[src/rtl/alu_bist_ctrl.sv]
// alu_bist_ctrl: on-chip self-test sequencer for the datapath ALU.
//   Fetches {opcode, operand_0, operand_1, expected} vectors from a vector memory,
//   drives them onto the ALU, waits ALU_LATENCY cycles, compares the result
//   bit-for-bit with the golden value and tallies pass / fail / skip counts.
// Ports:
//   clk, rst_n                 clock (rising edge), asynchronous active-low reset
//   start / busy / done / pass run handshake and verdict (pass valid while done)
//   vec_rd_en, vec_addr        one-cycle read request and vector index to memory
//   vec_rd_valid, vec_*        returned vector fields (accepted only while fetching)
//   alu_opcode, alu_operand_*  registered ALU stimulus, held between vectors
//   alu_result                 ALU result sampled in the compare state
//   pass/fail/skip_count       run tallies (ADDR_WIDTH+1 bits, cannot wrap)
//   first_fail_idx             index of the first mismatching vector
module alu_bist_ctrl #(
  parameter int DATA_WIDTH  = 32,
  parameter int ADDR_WIDTH  = 10,
  parameter int NUM_VECTORS = 1000,
  parameter int ALU_LATENCY = 1
) (
  input  logic                  clk,
  input  logic                  rst_n,
  input  logic                  start,
  output logic                  busy,
  output logic                  done,
  output logic                  pass,
  output logic                  vec_rd_en,
  output logic [ADDR_WIDTH-1:0] vec_addr,
  input  logic                  vec_rd_valid,
  input  logic [3:0]            vec_opcode,
  input  logic [DATA_WIDTH-1:0] vec_operand_0,
  input  logic [DATA_WIDTH-1:0] vec_operand_1,
  input  logic [DATA_WIDTH-1:0] vec_expected,
  output logic [3:0]            alu_opcode,
  output logic [DATA_WIDTH-1:0] alu_operand_0,
  output logic [DATA_WIDTH-1:0] alu_operand_1,
  input  logic [DATA_WIDTH-1:0] alu_result,
  output logic [ADDR_WIDTH:0]   pass_count,
  output logic [ADDR_WIDTH:0]   fail_count,
  output logic [ADDR_WIDTH:0]   skip_count,
  output logic [ADDR_WIDTH-1:0] first_fail_idx
);

  localparam int CW = ADDR_WIDTH + 1;
  localparam int LW = (ALU_LATENCY > 1) ? $clog2(ALU_LATENCY) : 1;
  localparam logic [ADDR_WIDTH-1:0] LAST_IDX  = (NUM_VECTORS > 0) ? ADDR_WIDTH'(NUM_VECTORS - 1) : {ADDR_WIDTH{1'b0}};
  localparam logic [LW-1:0]         LAST_WAIT = LW'(ALU_LATENCY - 1);
  localparam logic [CW-1:0]         CNT_ONE   = CW'(1);
  localparam logic [ADDR_WIDTH-1:0] IDX_ONE   = ADDR_WIDTH'(1);
  localparam logic [LW-1:0]         WAIT_ONE  = LW'(1);

  typedef enum logic [2:0] {
    S_IDLE  = 3'd0,
    S_FETCH = 3'd1,
    S_DRIVE = 3'd2,
    S_WAIT  = 3'd3,
    S_CHECK = 3'd4,
    S_NEXT  = 3'd5,
    S_DONE  = 3'd6
  } state_e;

  // Opcodes the ALU implements; anything else is skipped without reaching the ALU.
  function automatic logic op_supported(input logic [3:0] op);
    logic ok;
    case (op)
      4'd0, 4'd1, 4'd2, 4'd3, 4'd4, 4'd6, 4'd7, 4'd8, 4'd9: ok = 1'b1;
      default:                                               ok = 1'b0;
    endcase
    return ok;
  endfunction

  state_e                 state_q, state_d;
  logic [ADDR_WIDTH-1:0]  idx_q, idx_d;
  logic [LW-1:0]          wait_cnt_q, wait_cnt_d;
  logic                   rd_en_q, rd_en_d;
  logic                   busy_q, busy_d;
  logic                   done_q, done_d;
  logic                   pass_q, pass_d;
  logic [3:0]             cap_op_q, cap_op_d;
  logic [DATA_WIDTH-1:0]  cap_a_q, cap_a_d;
  logic [DATA_WIDTH-1:0]  cap_b_q, cap_b_d;
  logic [DATA_WIDTH-1:0]  cap_exp_q, cap_exp_d;
  logic [3:0]             alu_op_q, alu_op_d;
  logic [DATA_WIDTH-1:0]  alu_a_q, alu_a_d;
  logic [DATA_WIDTH-1:0]  alu_b_q, alu_b_d;
  logic [CW-1:0]          pass_cnt_q, pass_cnt_d;
  logic [CW-1:0]          fail_cnt_q, fail_cnt_d;
  logic [CW-1:0]          skip_cnt_q, skip_cnt_d;
  logic [ADDR_WIDTH-1:0]  first_fail_q, first_fail_d;

  // Next-state and next-output logic for the sequencer.
  always_comb begin
    state_d      = state_q;
    idx_d        = idx_q;
    wait_cnt_d   = wait_cnt_q;
    rd_en_d      = 1'b0;
    busy_d       = busy_q;
    done_d       = done_q;
    pass_d       = pass_q;
    cap_op_d     = cap_op_q;
    cap_a_d      = cap_a_q;
    cap_b_d      = cap_b_q;
    cap_exp_d    = cap_exp_q;
    alu_op_d     = alu_op_q;
    alu_a_d      = alu_a_q;
    alu_b_d      = alu_b_q;
    pass_cnt_d   = pass_cnt_q;
    fail_cnt_d   = fail_cnt_q;
    skip_cnt_d   = skip_cnt_q;
    first_fail_d = first_fail_q;

    case (state_q)
      S_IDLE, S_DONE: begin
        if (start) begin
          pass_cnt_d   = {CW{1'b0}};
          fail_cnt_d   = {CW{1'b0}};
          skip_cnt_d   = {CW{1'b0}};
          first_fail_d = {ADDR_WIDTH{1'b0}};
          idx_d        = {ADDR_WIDTH{1'b0}};
          if (NUM_VECTORS == 0) begin
            state_d = S_DONE;
            busy_d  = 1'b0;
            done_d  = 1'b1;
            pass_d  = 1'b1;
          end else begin
            state_d = S_FETCH;
            busy_d  = 1'b1;
            done_d  = 1'b0;
            pass_d  = 1'b0;
            rd_en_d = 1'b1;
          end
        end else begin
          state_d = state_q;
        end
      end
      S_FETCH: begin
        // Data cannot legally return in the request cycle itself, so a valid
        // seen while rd_en is still high is stale and ignored.
        if (vec_rd_valid && !rd_en_q) begin
          cap_op_d  = vec_opcode;
          cap_a_d   = vec_operand_0;
          cap_b_d   = vec_operand_1;
          cap_exp_d = vec_expected;
          if (op_supported(vec_opcode)) begin
            state_d = S_DRIVE;
          end else begin
            skip_cnt_d = skip_cnt_q + CNT_ONE;
            state_d    = S_NEXT;
          end
        end else begin
          state_d = S_FETCH;
        end
      end
      S_DRIVE: begin
        alu_op_d   = cap_op_q;
        alu_a_d    = cap_a_q;
        alu_b_d    = cap_b_q;
        wait_cnt_d = {LW{1'b0}};
        state_d    = S_WAIT;
      end
      S_WAIT: begin
        if (wait_cnt_q == LAST_WAIT) begin
          state_d = S_CHECK;
        end else begin
          wait_cnt_d = wait_cnt_q + WAIT_ONE;
        end
      end
      S_CHECK: begin
        // Case equality so an undriven / X result bit is a mismatch.
        if (alu_result === cap_exp_q) begin
          pass_cnt_d = pass_cnt_q + CNT_ONE;
        end else begin
          fail_cnt_d = fail_cnt_q + CNT_ONE;
          if (fail_cnt_q == {CW{1'b0}}) begin
            first_fail_d = idx_q;
          end else begin
            first_fail_d = first_fail_q;
          end
        end
        state_d = S_NEXT;
      end
      S_NEXT: begin
        if (idx_q == LAST_IDX) begin
          state_d = S_DONE;
          busy_d  = 1'b0;
          done_d  = 1'b1;
          pass_d  = (fail_cnt_q == {CW{1'b0}});
        end else begin
          idx_d   = idx_q + IDX_ONE;
          rd_en_d = 1'b1;
          state_d = S_FETCH;
        end
      end
      default: begin
        state_d = S_IDLE;
        busy_d  = 1'b0;
        done_d  = 1'b0;
      end
    endcase
  end

  // State and output registers.
  always_ff @(posedge clk or negedge rst_n) begin
    if (!rst_n) begin
      state_q      <= S_IDLE;
      idx_q        <= {ADDR_WIDTH{1'b0}};
      wait_cnt_q   <= {LW{1'b0}};
      rd_en_q      <= 1'b0;
      busy_q       <= 1'b0;
      done_q       <= 1'b0;
      pass_q       <= 1'b0;
      cap_op_q     <= 4'd0;
      cap_a_q      <= {DATA_WIDTH{1'b0}};
      cap_b_q      <= {DATA_WIDTH{1'b0}};
      cap_exp_q    <= {DATA_WIDTH{1'b0}};
      alu_op_q     <= 4'd0;
      alu_a_q      <= {DATA_WIDTH{1'b0}};
      alu_b_q      <= {DATA_WIDTH{1'b0}};
      pass_cnt_q   <= {CW{1'b0}};
      fail_cnt_q   <= {CW{1'b0}};
      skip_cnt_q   <= {CW{1'b0}};
      first_fail_q <= {ADDR_WIDTH{1'b0}};
    end else begin
      state_q      <= state_d;
      idx_q        <= idx_d;
      wait_cnt_q   <= wait_cnt_d;
      rd_en_q      <= rd_en_d;
      busy_q       <= busy_d;
      done_q       <= done_d;
      pass_q       <= pass_d;
      cap_op_q     <= cap_op_d;
      cap_a_q      <= cap_a_d;
      cap_b_q      <= cap_b_d;
      cap_exp_q    <= cap_exp_d;
      alu_op_q     <= alu_op_d;
      alu_a_q      <= alu_a_d;
      alu_b_q      <= alu_b_d;
      pass_cnt_q   <= pass_cnt_d;
      fail_cnt_q   <= fail_cnt_d;
      skip_cnt_q   <= skip_cnt_d;
      first_fail_q <= first_fail_d;
    end
  end

  assign busy           = busy_q;
  assign done           = done_q;
  assign pass           = pass_q;
  assign vec_rd_en      = rd_en_q;
  assign vec_addr       = idx_q;
  assign alu_opcode     = alu_op_q;
  assign alu_operand_0  = alu_a_q;
  assign alu_operand_1  = alu_b_q;
  assign pass_count     = pass_cnt_q;
  assign fail_count     = fail_cnt_q;
  assign skip_count     = skip_cnt_q;
  assign first_fail_idx = first_fail_q;

endmodule

[config.mk]
export PLATFORM = ihp-sg13g2
export DESIGN_NAME = alu_bist_ctrl
export DESIGN_NICKNAME = d
export VERILOG_FILES = /design/src/rtl/alu_bist_ctrl.sv
export SDC_FILE = /design/constraint.sdc
export NUM_CORES = 1
export LEC_CHECK = 0
export ABC_AREA = 1
export BUFFER_PORTS_ARGS = -buffer_cell sg13g2_buf_2
export CAP_MARGIN = 20
export CORE_UTILIZATION = 50
export CTS_CLUSTER_DIAMETER = 40
export DETAILED_ROUTE_END_ITERATION = 6
export PLACE_DENSITY = 0.75
export SKIP_LAST_GASP = 1
export SYNTH_ARGS = -nofsm -noshare
export SYNTH_HDL_FRONTEND = slang
export SYNTH_SLANG_ARGS = --single-unit
[constraint.sdc]
create_clock -name clk -period 1.5 [get_ports clk]
set_input_delay 0.075 -clock clk [delete_from_list [all_inputs] [get_ports clk]]
set_output_delay 0.075 -clock clk [all_outputs]
set_load 0.05 [all_outputs]
==> impl_metrics.csv <==
group,metric,value,unit
pwr,p_int,0.0194,W
clock_tree,cts_root_buf,"buf_8",
place,gp_congestion,0.576,
place,dpl_worst_slack,0.0553,ns
timing,hold_violations,0,
setup_path,path_class,"reg2reg",
global_route,antenna_found_initial,0,
timing,setup_ws,0.129,ns
setup_path,critical_path_arrival,1.55,ns
setup_path,critPathSlowestCell,"dfrbpq_1",
place,placed_cells,1182,
pwr,switchingPower,0.00687,W
synthesis,synthTopCellsByCount,"dfrbpq_1, mux2_1, nand2_1",
setup_path,path_buf_inv,2,
worst_hold_path,min_path_cells,5,
synthesis,avgSynthCellArea,20.9,µm²
setup_path,crit_top_cell,"nand2_1",
synthesis,synth_flop_cell,"dfrbpq_1",
clock_tree,numCtsBuffers,49,
timing,hold_slack,0.143,ns
synthesis,syn_area,17800,µm²
timing,fin_skew,0.00669,ns
pwr,power_frac_seq,47.9,%
pwr,p_comb_share,25.3,%
clock_tree,cts_sinks,228,
setup_path,r2r_cells,13,
floorplan,row_count,49,
synthesis,synth_cells,853,
synthesis,syn-num-nets,989,
timing,drv_fanout,0,
routing,highest_layer,"Metal4",
global_route,grt_pass1_vias,8190,
routing,ant_nets,0,
worst_hold_path,hold_class,"in2reg",
synthesis,yosysMostFrequentCell,"dfrbpq_1",
setup_path,slowest_delay,0.20,ns
setup_path,critPathTopFamily,"simple AND/OR/NAND/NOR gates",
job,max_cap_viol_count,0,
floorplan,design.core.area,34900,µm²
synthesis,yosysTopAreaCell,"dfrbpq_1",
pwr,ir_worst_vdd,11200,µV
pwr,swShare,26.1,%
layout,n_antenna_cell,0,
layout,nNetsFinal,1472,
setup_path,cp.required,1.68,ns
routing,drtIter0Drc,377,
timing,slew_headroom,89.3,%
clock_tree,clkLatencyLatePin,0.30,ns
setup_path,critPathCaptureType,"register",
routing,via_per_inst,5.77,
floorplan,n_tap_cell,0,
pwr,p_leak,876,nW
routing,wl_metal3,16.9,mm
pwr,p_per_area,1060,nW/µm²
setup_path,cp_cell_sequence,"xnor2_1, nand2_1, nor2_1, nand2_1, nor2_2, nand2_2, buf_2, nor2b_2, nor2b_2, nand2_1, buf_2, nand2_1, nand2_1",
setup_path,cp-start-kind,"register",
timing,fmax,0.729,GHz
routing,via_count,7837,
layout,final_cells,1359,
timing,drv_slew,0,
synthesis,ys_types,27,
layout,areaGrowthSynthToFinish,39.1,%
clock_tree,cts_buffer_depth,3,
routing,drc,0,
global_route,grt_pass1_wl,62.0,mm
run_status,status,"complete, no violations",
clock_tree,ctsHtreeMaxLevel,3,
timing,setup_viol,0,
routing,metal4WireLength,1.30,mm
routing,metal2_length,22.4,mm
place,io_buffers,260,
routing,finalWirelength,40.6,mm
timing,fin_tns_setup,0,ns
timing,fin_crit_sh,91.4,%
global_route,grt_use_total,10.7,%
timing,period_needed,1.37,ns
timing,rsz0062_at_grt,"false",
synthesis,ys_seq_area_share,62.6,%
floorplan,pin_count,261,
layout,final_layout_size_suffix_gt1_share,27.8,%
synthesis,ys_seq_elements,228,
synthesis,yosysTopAreaCellShare,62.6,%
floorplan,die_width,224,µm
synthesis,ys_warn_count,1,
floorplan,die_area,50100,µm²
floorplan,start_util,51.2,%
setup_path,path_max_fanout,8,
routing,wl_per_cell,29.9,µm
synthesis,synth_area_leaders,"dfrbpq_1, mux2_1, nand2_1, nor2_1, inv_1",
timing,tightest_slew,0.267,ns
clock_tree,path_clk_slew,0.02,ns
clock_tree,cts_tree,"built",
setup_path,path_depth,13,
global_route,grt_overflow_total,0,
place,dp_hpwl,28.5,mm
pwr,clock_power_share,26.8,%
routing,drtPass1Iterations,4,
global_route,grt_max_degree,9,
floorplan,fp.dieH,224,µm
-- cell families (layout without fill, tap and decap cells) --
group | Yosys count | count (layout) | share of synthesized area (%)
compound gates | 78 | 78 | 4.14
xor+xnor | 19 | 19 | 1.55
buf+inv | 99 | 605 | 3.66
flops | 228 | 228 | 62.6
mux | 152 | 152 | 15.5
simple gates | 277 | 277 | 12.6
-- sequential cells by signal, summed over array words and instances, names as in the netlist --
name and flops:
alu_operand_0 32, alu_operand_1 32, cap_a_q 32, cap_b_q 32, cap_exp_q 32, fail_count 11
pass_count 11, skip_count 11, first_fail_idx 10, vec_addr 10, alu_opcode 4, cap_op_q 4
state_q 3, busy 1, done 1, pass 1, vec_rd_en 1
-- cells in the final DEF, fill, tap and decap left out, drive strengths merged, types with 8 or more instances in the layout --
cell and n:
nand4 8, o21ai 28, nand2 125, dlygate4sd3 101, buf 420, nor3 9
mux2 152, inv 84, dfrbpq 228, nor2 77, nand3 27, xnor2 19
nor2b 16, nand2b 11, a21oi 41
-- worst paths after layout --
check,start,to,slack [ns]
min,vec_rd_valid,state_q[0],0.14
max reg2reg,cap_exp_q[30],first_fail_idx[6],0.13
min in group asynchronous,rst_n,cap_exp_q[29],0.20
max in group asynchronous,rst_n,fail_count[6],0.87
max,cap_exp_q[30],first_fail_idx[6],0.13
min reg2reg,alu_operand_0[30],alu_operand_0[30],0.29
-- worst reg2reg max path, delay by kind of cell, from the launching register on --
| family | cells | stage delay (ns) |
|---|---|---|
| AND/OR/NAND/NOR | 10 | 0.70 |
| buffers and inverters | 2 | 0.25 |
| flip-flops | 1 | 0.20 |
| XOR/XNOR | 1 | 0.12 |
-- area by class of cell --
cell class                 count  area [µm²]
multi-input combinational    526        6030
clock inverter                14        98.0
sequential                   228       11200
clock buffer                  60        2310
inverter                      70         385
timing repair buffer         461        4820
fill                        1393       10000
-- metal layers --
metal   vias to the layer above  track usage [%]
Metal1                     4016                -
Metal2                     3642             28.1
Metal3                      179             15.6
Metal4                        0            0.382
Metal5                        -                0
-- timing repair --
action                                  4_1_cts  5_1_grt
hold endpoints to repair                    101        0
endpoints found under the setup margin        0       23
setup buffers                                 0        2
gates resized for setup                       0        4
hold buffers                                101        0
-- power by group through the flow --
stage | logic [W] | clock network (W) | registers, W
after floorplan | 0.00297 | 0 | 0.0140
after global routing | 0.00709 | 0.00732 | 0.0128
after CTS | 0.00659 | 0.00704 | 0.0126
after global placement | 0.00630 | 0 | 0.0125
final | 0.00666 | 0.00703 | 0.0126
after detailed placement | 0.00640 | 0 | 0.0126
-- per-stage QoR --
stage / total power, W / area, µm² / util, %
after floorplan: 0.0170 / 17800 / -
after CTS: 0.0262 / 24800 / 71.1
final: 0.0263 / 24800 / 71.2
after global routing: 0.0272 / 24800 / 71.2
after global placement: 0.0188 / 20700 / 59.5
after detailed placement: 0.0190 / 20700 / 59.5
No activity file was read; power rests on OpenSTA's default activity.
